$ cat config.mk
export PLATFORM = asap7
export DESIGN_NAME = axis_reg_packetizer
export DESIGN_NICKNAME = d
export VERILOG_FILES = /design/src/rtl/axis_reg_packetizer.sv
export SDC_FILE = /design/constraint.sdc
export NUM_CORES = 1
export LEC_CHECK = 0
export ABC_AREA = 1
export BUFFER_PORTS_ARGS = -buffer_cell BUFx2_ASAP7_75t_R
export CAP_MARGIN = 20
export CORE_MARGIN = 1
export CORE_UTILIZATION = 45
export CORNER = BC
export CTS_CLUSTER_DIAMETER = 25
export DETAILED_ROUTE_END_ITERATION = 6
export GPL_ROUTABILITY_DRIVEN = 0
export PLACE_DENSITY_LB_ADDON = 0.1
export SLEW_MARGIN = 20
export SYNTH_ARGS = -nofsm -noshare
export SYNTH_HDL_FRONTEND = slang
export SYNTH_SLANG_ARGS = --single-unit
$ cat constraint.sdc
# times in ps, capacitances in fF
create_clock -name clk -period 200 [get_ports clk]
set_input_delay 10 -clock clk [delete_from_list [all_inputs] [get_ports clk]]
set_output_delay 10 -clock clk [all_outputs]
set_load 5 [all_outputs]
$ cat src/rtl/axis_reg_packetizer.sv
// Register-write packetizer: turns one {address, data} command into an MSB-first
// AXI-Stream byte packet, then optionally waits for the SPI serializer's done pulse.
module axis_reg_packetizer #(
    parameter int ADDR_BYTES   = 2,
    parameter int DATA_BYTES   = 1,
    parameter int WAIT_DONE    = 1,
    parameter int DONE_TIMEOUT = 4096
) (
    input  logic                    clk,
    input  logic                    reset,
    input  logic                    cmd_valid,
    output logic                    cmd_ready,
    input  logic [8*ADDR_BYTES-1:0] cmd_addr,
    input  logic [8*DATA_BYTES-1:0] cmd_data,
    output logic [7:0]              TDATA,
    output logic                    TVALID,
    input  logic                    TREADY,
    output logic                    TLAST,
    input  logic                    spi_done,
    output logic                    busy,
    output logic                    timeout_err,
    output logic [1:0]              o_dbg_state
);
    localparam int N  = ADDR_BYTES + DATA_BYTES;
    localparam int W  = 8 * N;
    localparam int CW = $clog2(N + 1);
    localparam int TW = $clog2(DONE_TIMEOUT);
    localparam logic [CW-1:0] CNT_LAST  = CW'(N - 1);
    localparam logic [TW-1:0] TIMER_MAX = TW'(DONE_TIMEOUT - 1);

    typedef enum logic [1:0] {
        S_IDLE = 2'd0,
        S_SEND = 2'd1,
        S_WAIT = 2'd2
    } state_t;

    // Handshakes: a command transfers when cmd_valid && cmd_ready; a stream beat
    // transfers when TVALID && TREADY. TDATA/TLAST hold while TVALID && !TREADY.
    state_t        r_state, w_state_nxt;
    logic [W-1:0]  r_shift, w_shift_nxt;
    logic [W-1:0]  w_shift_adv;
    logic [W-1:0]  w_cmd_word;
    logic [CW-1:0] r_cnt, w_cnt_nxt;
    logic [TW-1:0] r_timer, w_timer_nxt;
    logic          r_cmd_ready, w_cmd_ready_nxt;
    logic [7:0]    r_tdata, w_tdata_nxt;
    logic          r_tvalid, w_tvalid_nxt;
    logic          r_tlast, w_tlast_nxt;
    logic          r_busy, w_busy_nxt;
    logic          r_timeout, w_timeout_nxt;
    logic          w_cmd_hs;
    logic          w_beat_hs;

    assign w_cmd_word  = {cmd_addr, cmd_data};
    assign w_shift_adv = r_shift << 8;
    assign w_cmd_hs    = cmd_valid && r_cmd_ready;
    assign w_beat_hs   = r_tvalid && TREADY;

    always_comb begin
        w_state_nxt     = r_state;
        w_shift_nxt     = r_shift;
        w_cnt_nxt       = r_cnt;
        w_timer_nxt     = r_timer;
        w_cmd_ready_nxt = r_cmd_ready;
        w_tdata_nxt     = r_tdata;
        w_tvalid_nxt    = r_tvalid;
        w_tlast_nxt     = r_tlast;
        w_busy_nxt      = r_busy;
        w_timeout_nxt   = 1'b0;
        case (r_state)
            S_IDLE: begin
                w_cmd_ready_nxt = 1'b1;
                w_busy_nxt      = 1'b0;
                if (w_cmd_hs) begin
                    w_shift_nxt     = w_cmd_word;
                    w_tdata_nxt     = w_cmd_word[W-1 -: 8];
                    w_tvalid_nxt    = 1'b1;
                    w_tlast_nxt     = (N == 1);
                    w_cnt_nxt       = CNT_LAST;
                    w_cmd_ready_nxt = 1'b0;
                    w_busy_nxt      = 1'b1;
                    w_state_nxt     = S_SEND;
                end
            end
            S_SEND: begin
                // r_cnt counts the bytes still queued behind the one on TDATA.
                if (w_beat_hs) begin
                    if (r_cnt != '0) begin
                        w_shift_nxt = w_shift_adv;
                        w_tdata_nxt = w_shift_adv[W-1 -: 8];
                        w_cnt_nxt   = r_cnt - 1'b1;
                        w_tlast_nxt = (r_cnt == CW'(1));
                    end else begin
                        w_tvalid_nxt = 1'b0;
                        w_tlast_nxt  = 1'b0;
                        if (WAIT_DONE != 0) begin
                            w_timer_nxt = '0;
                            w_state_nxt = S_WAIT;
                        end else begin
                            w_cmd_ready_nxt = 1'b1;
                            w_busy_nxt      = 1'b0;
                            w_state_nxt     = S_IDLE;
                        end
                    end
                end
            end
            S_WAIT: begin
                w_timer_nxt = r_timer + 1'b1;
                // A done pulse on the expiry cycle takes priority over the error.
                if (spi_done) begin
                    w_cmd_ready_nxt = 1'b1;
                    w_busy_nxt      = 1'b0;
                    w_state_nxt     = S_IDLE;
                end else if (r_timer == TIMER_MAX) begin
                    w_timeout_nxt   = 1'b1;
                    w_cmd_ready_nxt = 1'b1;
                    w_busy_nxt      = 1'b0;
                    w_state_nxt     = S_IDLE;
                end
            end
            default: begin
                w_state_nxt = S_IDLE;
            end
        endcase
    end

    always_ff @(posedge clk) begin
        if (reset) begin
            r_state     <= S_IDLE;
            r_shift     <= '0;
            r_cnt       <= '0;
            r_timer     <= '0;
            r_cmd_ready <= 1'b0;
            r_tdata     <= 8'h00;
            r_tvalid    <= 1'b0;
            r_tlast     <= 1'b0;
            r_busy      <= 1'b0;
            r_timeout   <= 1'b0;
        end else begin
            r_state     <= w_state_nxt;
            r_shift     <= w_shift_nxt;
            r_cnt       <= w_cnt_nxt;
            r_timer     <= w_timer_nxt;
            r_cmd_ready <= w_cmd_ready_nxt;
            r_tdata     <= w_tdata_nxt;
            r_tvalid    <= w_tvalid_nxt;
            r_tlast     <= w_tlast_nxt;
            r_busy      <= w_busy_nxt;
            r_timeout   <= w_timeout_nxt;
        end
    end

    assign cmd_ready   = r_cmd_ready;
    assign TDATA       = r_tdata;
    assign TVALID      = r_tvalid;
    assign TLAST       = r_tlast;
    assign busy        = r_busy;
    assign timeout_err = r_timeout;
    assign o_dbg_state = r_state;

endmodule
==> out/metrics.cfg, run 1 <==
[sta]
fmax_mhz = 5300
hold_ws_ps = 5.05
worstMarginPinSlew_ps = 81.2
drv_slew = 0
slew_headroom_pct = 74.6
fin_setup_tns_ps = 0
fin_crit_sh_pct = 94.4
hold_viol = 0
finalClockSkew_ps = 4.19
period_needed_ps = 189
grt_setup_unrepaired = no
setup_viol = 0

[final_layout]
layout.nets = 425
drive_gt1_share_pct = 38.8
fin_cells = 465
fillers = 500
n_antenna_cell = 0
final_common_cell = BUFx2
syn_to_final_growth_pct = 22.9
layout_common_cells = 85 x BUFx2, 44 x DFFHQNx1, 42 x NOR2x1

[yosys]
syn_avg_cell_area_um2 = 0.127
synth_cell_types = 25
post-synth-top-area-cell = DFFHQNx1
yosysWarnings = 1
syn_inst = 305
synthAdderAreaFrac_pct = 0
synth_compound_area_share_pct = 23.5
synthXorXnorAreaFrac_pct = 0
synth_area_um2 = 38.7
synth-seq-cells = 45
synth_top_cell_area_share_pct = 33.9
synth-simple-area-share_pct = 34.7
synth.area.top_cells = DFFHQNx1 34%, NOR2x1 9.5%, OAI21x1 8.1%
syn_nets = 334
synth_comb_area_leader = simple AND/OR/NAND/NOR gates
yosysSeqAreaShare_pct = 33.9

[grt]
grt_max_degree = 34
grt_util_all_layers_pct = 6.61
grt-ovfl-total = 0
first_global_vias = 2618
grt_pass1_wl_um = 1100

[outcome]
run_status = complete, no violations

[detailed_routing]
drc_errors = 0
drtAntennaViolNets = 0
routedWlPerCell_um = 1.35
firstDrtPassIters = 4
vias = 2547
drt_iter0_markers = 31
vias_per_cell = 5.48
routed_wl_um = 626

[worst_setup_path]
crit_required_ps = 243
critPathMaxStageDelay_ps = 60
path_buf_inv = 1
end_kind = flip-flop
startpoint_type = flip-flop
cp_top_family = flip-flops
crit_chain = NAND2x2 > BUFx3 > NOR2x1 > AO21x1 > OAI21x1 > NOR2x2
crit_fanout = 33
critPathArrivalTime_ps = 232
worst_path_max_delay_cell = DFFHQNx2
crit_type = flip-flop to flip-flop

[die]
core_area_um2 = 84.8
die_area_um2 = 127
num_io_pins = 44
die_y_um = 11.3
die_w_um = 11.3
num_rows = 34
start_util_pct = 45.7

[job]
max_cap_viol_count = 0

[clock_network]
cts_root_buf = BUFx2
cts_buffers = 5
cts.sinks = 45
clk_pin_slew_ps = 34
post_cts.repair.setup_buffers = 0
htree_levels = 2
clockBufferDepth = 2
cts_tree = built
clock_latency_ps = 42

[power_and_ir_drop]
combPwrFrac_pct = 32.5
power_switching_w = 0.000287
pwr-share-seq_pct = 46.9
p_leak_nw = 28.8
internal_power_w = 0.000547
swShare_pct = 34.4
power.density_nw_per_um2 = 17500
power_frac_clock_pct = 20.6
ir_drop_mv = 4.63

[placed_design]
dp.cells = 420
dp_hpwl_um = 479
placement.io_buffers = 43

[worst_hold_path]
hold_path_class = input pin to flip-flop

-- what timing repair did --
action,4_1_cts,5_1_grt
gates resized for setup,0,1
hold buffers,36,1
hold endpoints to repair,31,1
endpoints found under the setup margin,0,4
-- per-stage QoR --
| stage | worst slack, ps | util, % | area [um2] | power [W] |
|---|---|---|---|---|
| floorplan | 1.10 | - | 38.7 | 0.000621 |
| global placement | 12.2 | 52.2 | 44.3 | 0.000661 |
| detailed placement | 8.68 | 52.2 | 44.3 | 0.000661 |
| CTS | 9.17 | 56.0 | 47.5 | 0.000840 |
| global route | 4.48 | 56.1 | 47.6 | 0.000860 |
| finish | 11.2 | 56.1 | 47.6 | 0.000834 |
-- worst paths after layout --
check / start / end / slack, ps / cells past startpoint
hold reg to reg: r_timer[11] / r_timer[11] / 38 / 1
hold / removal: cmd_data[0] / r_shift[0] / 5 / 5
setup reg to reg: o_dbg_state[1] / TDATA[3] / 11 / 6
setup / recovery: o_dbg_state[1] / TDATA[3] / 11 / 6
-- registers in the layout, indices dropped and copies added, names as in the netlist --
name	flops
r_shift	16
r_timer	12
TDATA	8
o_dbg_state	2
r_cnt	2
TLAST	1
TVALID	1
busy	1
cmd_ready	1
timeout_err	1
-- cells by family (layout without fill, tap and decap cells) --
| logic type | Yosys count | in the layout |
|---|---|---|
| compound gates | 85 | 85 |
| buf+inv | 51 | 143 |
| flops | 45 | 45 |
| simple gates | 124 | 124 |
-- power by group through the flow --
stage | Sequential (W) | Combinational, W | Clock, W
CTS | 0.000391 | 0.000273 | 0.000176
global placement | 0.000404 | 0.000257 | 0
global route | 0.000393 | 0.000283 | 0.000184
floorplan | 0.000403 | 0.000218 | 0
finish | 0.000391 | 0.000271 | 0.000172
detailed placement | 0.000404 | 0.000257 | 0
-- tightest hold or removal path, delay by kind of cell --
family	cells	cell delay (ps)
buffers and inverters	3	34
AND/OR/NAND/NOR	1	8
AO/OA/AOI/OAI	1	7
-- layout make-up --
class / instances / area [um2] / area share (%)
clock inverters: 3 / 0.262 / 0.551
well taps: 68 / 1.98 / 4.17
multi-input cells: 209 / 22.5 / 47.3
inverters: 38 / 1.82 / 3.83
flip-flops and latches: 45 / 13.1 / 27.6
repair buffers: 97 / 7.49 / 15.7
clock buffers: 5 / 0.365 / 0.766
-- Yosys cell counts (all sizes together) --
library cell	n
AO21	29
NAND3	3
DFFHQN	45
INV	38
OR4	1
NOR2	60
AND2	18
NOR3	2
AOI211	1
OA211	1
OA21	3
OAI21	27
AND4	3
AND3	4
BUF	13
NAND2	33
AOI21	24
-- per-layer routing --
layer  track usage (%)  up-vias  routed length [um]
M1                   -     1148                   -
M4                2.32       25                  39
M5                1.64        0                  22
M3                12.6       73                 293
M2                15.7     1301                 271
M7                   0        -                   0
M6                   0        0                   0
Power figures use the tool's default switching activity.
==> run 2: changes to the inputs <==
--- a/config.mk
+++ b/config.mk
@@ -8,13 +8,15 @@
 export ABC_AREA = 1
 export BUFFER_PORTS_ARGS = -buffer_cell BUFx2_ASAP7_75t_R
 export CAP_MARGIN = 20
+export CORE_ASPECT_RATIO = 0.9
 export CORE_MARGIN = 1
 export CORE_UTILIZATION = 45
 export CORNER = BC
 export CTS_CLUSTER_DIAMETER = 25
 export DETAILED_ROUTE_END_ITERATION = 6
 export GPL_ROUTABILITY_DRIVEN = 0
-export PLACE_DENSITY_LB_ADDON = 0.1
+export MAX_ROUTING_LAYER = M5
+export PLACE_DENSITY = 0.68
 export SLEW_MARGIN = 20
 export SYNTH_ARGS = -nofsm -noshare
 export SYNTH_HDL_FRONTEND = slang
==> run 2 against run 1 <==
  * Maximum frequency grew 2.0%
  * Sequential cell count unchanged
  * Critical endpoint is now r_shift[10]
  * Final area down 0.92%
  * Worst hold slack got worse by 3.3 ps
  * Global-route usage is 1.6 points higher
==> out/metrics.cfg, run 2 (synthesized netlist as in run 1, its figures left out) <==
[outcome]
run_status = complete, no violations  ; unchanged

[sta]
finalClockSkew_ps = 3.81  ; was 4.19 ps
setup_viol = 0  ; unchanged
slew_headroom_pct = 77.0  ; was 74.6%
fin_setup_tns_ps = 0  ; unchanged
hold_viol = 0  ; unchanged
drv_slew = 0  ; unchanged
worstMarginPinSlew_ps = 73.5  ; was 81.2 ps
grt_setup_unrepaired = no  ; unchanged
fmax_mhz = 5400  ; was 5300 MHz
fin_crit_sh_pct = 92.6  ; was 94.4%
period_needed_ps = 185  ; was 189 ps

[die]
core_area_um2 = 84.0  ; was 84.8 um2
num_io_pins = 44  ; unchanged
num_rows = 32  ; was 34
start_util_pct = 46.1  ; was 45.7%
die_y_um = 10.8  ; was 11.3 um
die_area_um2 = 127  ; about the same
die_w_um = 11.8  ; was 11.3 um

[grt]
grt-ovfl-total = 0  ; unchanged
grt_max_degree = 33  ; was 34
first_global_vias = 2540  ; was 2,618
grt_util_all_layers_pct = 8.25  ; was 6.61%
grt_pass1_wl_um = 1060  ; was 1100 um

[detailed_routing]
wl_m4_um = 43  ; was 39 um
wl_m3_um = 277  ; was 293 um
m2Wirelength_um = 268  ; was 271 um
drc_errors = 0  ; unchanged
routed_wl_um = 611  ; was 626 um
routedWlPerCell_um = 1.34  ; was 1.35 um
firstDrtPassIters = 3  ; was 4
vias_per_cell = 5.63  ; was 5.48
drtAntennaViolNets = 0  ; unchanged
vias = 2573  ; was 2,547
drt_iter0_markers = 69  ; was 31

[clock_network]
post_cts.repair.setup_buffers = 0  ; unchanged
cts_buffers = 5  ; unchanged
htree_levels = 2  ; unchanged
cts_root_buf = BUFx2  ; unchanged
cts_tree = built  ; unchanged
clock_latency_ps = 41  ; was 42 ps
clockBufferDepth = 2  ; unchanged
cts.sinks = 45  ; unchanged
clk_pin_slew_ps = 31  ; was 34 ps

[worst_setup_path]
end_kind = flip-flop  ; unchanged
cp_top_family = simple AND/OR/NAND/NOR gates  ; was flip-flops
startpoint_type = flip-flop  ; unchanged
crit_fanout = 18  ; was 33
path_buf_inv = 3  ; was 1
critPathMaxStageDelay_ps = 50  ; was 60 ps
crit_chain = INVx4 > NAND2x2 > NOR2x1 > INVx2 > NAND2x2 > BUFx6f > AND2x4 > NOR2x2  ; was NAND2x2 > BUFx3 > NOR2x1 > AO21x1 > OAI21x1 > NOR2x2
critPathArrivalTime_ps = 217  ; was 232 ps
crit_top_cell = NAND2x2
worst_path_max_delay_cell = DFFHQNx1  ; was DFFHQNx2
crit_required_ps = 232  ; was 243 ps
crit_type = flip-flop to flip-flop  ; unchanged

[power_and_ir_drop]
combPwrFrac_pct = 32.3  ; was 32.5%
ir_drop_mv = 4.31  ; was 4.63 mV
swShare_pct = 33.0  ; was 34.4%
internal_power_w = 0.000553  ; was 0.000547 W
power_switching_w = 0.000272  ; was 0.000287 W
p_leak_nw = 28.5  ; was 28.8 nW
pwr-share-seq_pct = 47.3  ; was 46.9%
power.density_nw_per_um2 = 17500  ; about the same
power_frac_clock_pct = 20.3  ; was 20.6%

[final_layout]
layout.nets = 421  ; was 425
syn_to_final_growth_pct = 21.8  ; was 22.9%
final_common_cell = BUFx2  ; unchanged
largest_reg_flops = 16  ; unchanged
drive_gt1_share_pct = 37.9  ; was 38.8%
largest_register = r_shift  ; unchanged
layout_common_cells = 83 x BUFx2, 45 x DFFHQNx1, 42 x NOR2x1  ; was 85 x BUFx2, 44 x DFFHQNx1, 42 x NOR2x1
fin_area_um2 = 47.2  ; was 47.6 um2
n_antenna_cell = 0  ; unchanged

[job]
max_cap_viol_count = 0  ; unchanged

[placed_design]
placement.io_buffers = 43  ; unchanged
dp_hpwl_um = 471  ; was 479 um
placed_cell_area_um2 = 44.0  ; was 44.3 um2

[worst_hold_path]
hold_path_class = input pin to flip-flop  ; unchanged

## run 2: cell count changes in the layout (fill, tap and decap cells not counted)
cell      change
DFFHQNx1      +1
DFFHQNx2      -1
INVx6         -1
BUFx3         -1
BUFx4f        +1
INVx3         -1
BUFx2         -2
## run 2: final timing paths
kind                 end  slack (ps)  cells after the start           start
max          r_shift[10]          15                      8  o_dbg_state[0]
min           r_timer[6]           2                      4           reset
max reg2reg  r_shift[10]          15                      8  o_dbg_state[0]
min reg2reg  r_timer[11]          38                      1     r_timer[11]
## run 2: final cells by class
| cell class | count | area, um2 |
|---|---|---|
| Sequential cell | 45 | 13.1 |
| Multi-Input combinational cell | 209 | 22.5 |
| Clock inverter | 1 | 0.0729 |
| Timing Repair Buffer | 93 | 7.19 |
| Inverter | 38 | 1.82 |
| Clock buffer | 7 | 0.554 |
| Tap cell | 64 | 1.87 |
| Fill cell | 456 | 36.8 |
## run 2: timing repair
action	4_1_cts	5_1_grt
hold buffers	34	0
endpoints found under the hold margin	25	0
gates resized for setup	0	0
## run 2: power groups by stage
stage	Clock, W	Combinational, W	Sequential (W)
2_1_floorplan	0	0.000218	0.000403
3_3_place_gp	0	0.000253	0.000404
3_5_place_dp	0	0.000254	0.000404
4_1_cts	0.000171	0.000268	0.000391
5_1_grt	0.000180	0.000278	0.000392
6_report	0.000168	0.000267	0.000390
## run 2: worst register-to-register path: cells and delay by family (launching register included)
family	cells	stage delay, ps
buf+inv	3	50
flops	1	50
simple gates	5	75
## run 2: per-stage QoR
step / setup WS, ps / util [%] / total power (W) / instances / hold WS, ps
after floorplan: 1.10 / - / 0.000621 / 305 / 15.2
after global routing: 8.00 / 56.1 / 0.000849 / 457 / 0.302
final: 14.8 / 56.1 / 0.000825 / 457 / 1.74
after CTS: 17.2 / 56.1 / 0.000830 / 457 / 0.733
after global placement: 19.0 / 52.4 / 0.000657 / 415 / 28.1
after detailed placement: 17.3 / 52.4 / 0.000658 / 415 / 28.5
## run 2: routing by layer
metal	vias to the layer above	share of wire, %	track usage, %
M1	1140	-	-
M2	1324	44	14.7
M3	85	45	12.1
M4	24	7.0	2.39
M5	0	3.6	1.76
M6	0	0	-
M7	-	0	-
==> run 3: changes to the inputs <==
--- a/config.mk
+++ b/config.mk
@@ -8,7 +8,7 @@
 export ABC_AREA = 1
 export BUFFER_PORTS_ARGS = -buffer_cell BUFx2_ASAP7_75t_R
 export CAP_MARGIN = 20
-export CORE_ASPECT_RATIO = 0.9
+export CORE_ASPECT_RATIO = 1.75
 export CORE_MARGIN = 1
 export CORE_UTILIZATION = 45
 export CORNER = BC
@@ -17,6 +17,7 @@
 export GPL_ROUTABILITY_DRIVEN = 0
 export MAX_ROUTING_LAYER = M5
 export PLACE_DENSITY = 0.68
+export RECOVER_POWER = 100
 export SLEW_MARGIN = 20
 export SYNTH_ARGS = -nofsm -noshare
 export SYNTH_HDL_FRONTEND = slang
==> run 3 against run 2 <==
  * Worst hold slack improved by 1.6 ps
  * Core utilization rose by 1.8 points
  * First-iteration DRC count fell by 65%
  * Global-route usage rose by 0.53 points
  * Non-clock buffer count rose by 2
  * Largest cell class unchanged
  * Largest power group unchanged
==> out/metrics.cfg, run 3 (synthesized netlist as in run 1, its figures left out) <==
[power_and_ir_drop]
ir_drop_mv = 6.18  ; was 4.31 mV
power.density_nw_per_um2 = 21200  ; was 17,500 nW/um2
p_leak_nw = 29.6  ; was 28.5 nW

[grt]
m4_usage_pct = 2.30  ; was 2.39%
first_global_vias = 2664  ; was 2,540
grt_max_degree = 33  ; unchanged
grt_pass1_wl_um = 1110  ; was 1060 um
grt-ovfl-total = 0  ; unchanged
grt_busiest_layer = M3  ; was M2
m3_usage_pct = 15.5  ; was 12.1%
grt_util_m2_pct = 12.0  ; was 14.7%
grt_util_all_layers_pct = 8.78  ; was 8.25%

[detailed_routing]
vias_per_cell = 5.29  ; was 5.63
vias = 2567  ; was 2,573
drtAntennaViolNets = 0  ; unchanged
routedWlPerCell_um = 1.32  ; was 1.34 um
drt_iter0_markers = 24  ; was 69
firstDrtPassIters = 4  ; was 3
drc_errors = 0  ; unchanged
routed_wl_um = 639  ; was 611 um

[clock_network]
clock_latency_ps = 44  ; was 41 ps
cts_root_buf = BUFx4  ; was BUFx2
ctsResizeCount = 0  ; unchanged
cts_buffers = 5  ; unchanged
clockBufferDepth = 2  ; unchanged
cts_tree = built  ; unchanged
cts.sinks = 45  ; unchanged
post_cts.repair.setup_buffers = 0  ; unchanged
htree_levels = 2  ; unchanged
clk_pin_slew_ps = 22  ; was 31 ps

[final_layout]
n_antenna_cell = 0  ; unchanged
syn_to_final_growth_pct = 26.8  ; was 21.8%
layout.nets = 423  ; was 421
drive_gt1_share_pct = 38.2  ; was 37.9%
layout_common_cells = 83 x BUFx2, 45 x DFFHQNx1, 42 x NOR2x1  ; unchanged
largest_register = r_shift  ; unchanged
final_common_cell = BUFx2  ; unchanged
largest_reg_flops = 16  ; unchanged

[worst_setup_path]
crit_path_end = r_timer[8]  ; was r_shift[10]
r2r_slack_ps = 11  ; was 15 ps
startpoint_type = flip-flop  ; unchanged
cp-startpoint = o_dbg_state[1]  ; was o_dbg_state[0]
rr_endpoint = r_timer[8]  ; was r_shift[10]
end_kind = flip-flop  ; unchanged
rr_startpoint = o_dbg_state[1]  ; was o_dbg_state[0]
crit_type = flip-flop to flip-flop  ; unchanged
critPathArrivalTime_ps = 224  ; was 217 ps
crit_required_ps = 235  ; was 232 ps
r2r_cells = 8  ; unchanged
crit_fanout = 6  ; was 18

[sta]
hold_viol = 0  ; unchanged
slew_headroom_pct = 73.4  ; was 77.0%
fmax_mhz = 5290  ; was 5400 MHz
setup_viol = 0  ; unchanged
fin_setup_tns_ps = 0  ; unchanged
hold_ws_ps = 3.38  ; was 1.74 ps
finalClockSkew_ps = 2.67  ; was 3.81 ps
grt_setup_unrepaired = no  ; unchanged
worstMarginPinSlew_ps = 85.0  ; was 73.5 ps
period_needed_ps = 189  ; was 185 ps
fin_crit_sh_pct = 94.6  ; was 92.6%
drv_slew = 0  ; unchanged

[outcome]
run_status = complete, no violations  ; unchanged

[die]
die_y_um = 14.3  ; was 10.8 um
die_w_um = 9.01  ; was 11.8 um
start_util_pct = 45.7  ; was 46.1%
core_area_um2 = 84.6  ; was 84.0 um2
num_rows = 45  ; was 32
die_area_um2 = 129  ; was 127 um2
num_io_pins = 44  ; unchanged

[placed_design]
dp_hpwl_um = 506  ; was 471 um
placement.io_buffers = 43  ; unchanged

[worst_hold_path]
hold_path_class = input pin to flip-flop  ; unchanged
hold_start = cmd_data[6]  ; was reset

[job]
max_cap_viol_count = 0  ; unchanged

## run 3: cell types whose count changed in the layout (fill, tap and decap cells not counted)
cell    change
BUFx6f      -2
BUFx4       +5
BUFx24      +3
BUFx3       -2
BUFx4f      -1
INVx3       -1
## run 3: how the worst min path moves through the flow
stage | slack (ps) | depth (start not counted) | end
floorplan | 15 | 2 | r_shift[0]
global placement | 29 | 3 | r_shift[0]
detailed placement | 29 | 3 | r_shift[0]
CTS | 3 | 5 | r_shift[6]
global route | 2 | 5 | r_shift[6]
finish | 3 | 5 | r_shift[6]
## run 3: metal layers
metal,part of all wire [%],wire length (um)
M4,5.8,37
M7,0,0
M5,3.6,23
M3,56,357
M6,0,0
M2,35,221
## run 3: layout make-up
class	count	area [um2]
clock buffers	8	1.82
fillers	470	35.6
inverters	38	1.82
multi-input cells	209	22.5
flip-flops and latches	45	13.1
well taps	90	2.62
repair buffers	95	7.16
## run 3: critical path, stage by stage, from the launching register on
cell and delay (ps):
DFFHQNx1 49, BUFx3 23, INVx5 8, NOR2x1 15, OAI21x1 14, NAND2x2 22, BUFx3 23, NOR2x1 12
NOR3x1 10
## run 3: where the power goes
group / switching (W) / internal, W
clock network: 0.000126 / 0.000259
logic: 0.000142 / 0.000123
registers: 0.0000176 / 0.000372
## run 3: metrics by stage
stage | instance area (um2) | std cells | utilization, % | setup slack (ps) | total power, W
3_5_place_dp | 44.7 | 441 | 52.8 | 9.68 | 0.000657
4_1_cts | 49.1 | 485 | 58.1 | 11.1 | 0.00105
5_1_grt | 49.1 | 485 | 58.0 | 3.11 | 0.00107
2_1_floorplan | 38.7 | 305 | - | 1.10 | 0.000621
3_3_place_gp | 44.7 | 441 | 52.8 | 12.1 | 0.000655
6_report | 49.1 | 485 | 58.0 | 10.8 | 0.00104
## run 3: timing repair
item,CTS,global route
endpoints found under the setup margin,0,0
hold buffers,36,0
hold endpoints to repair,27,0
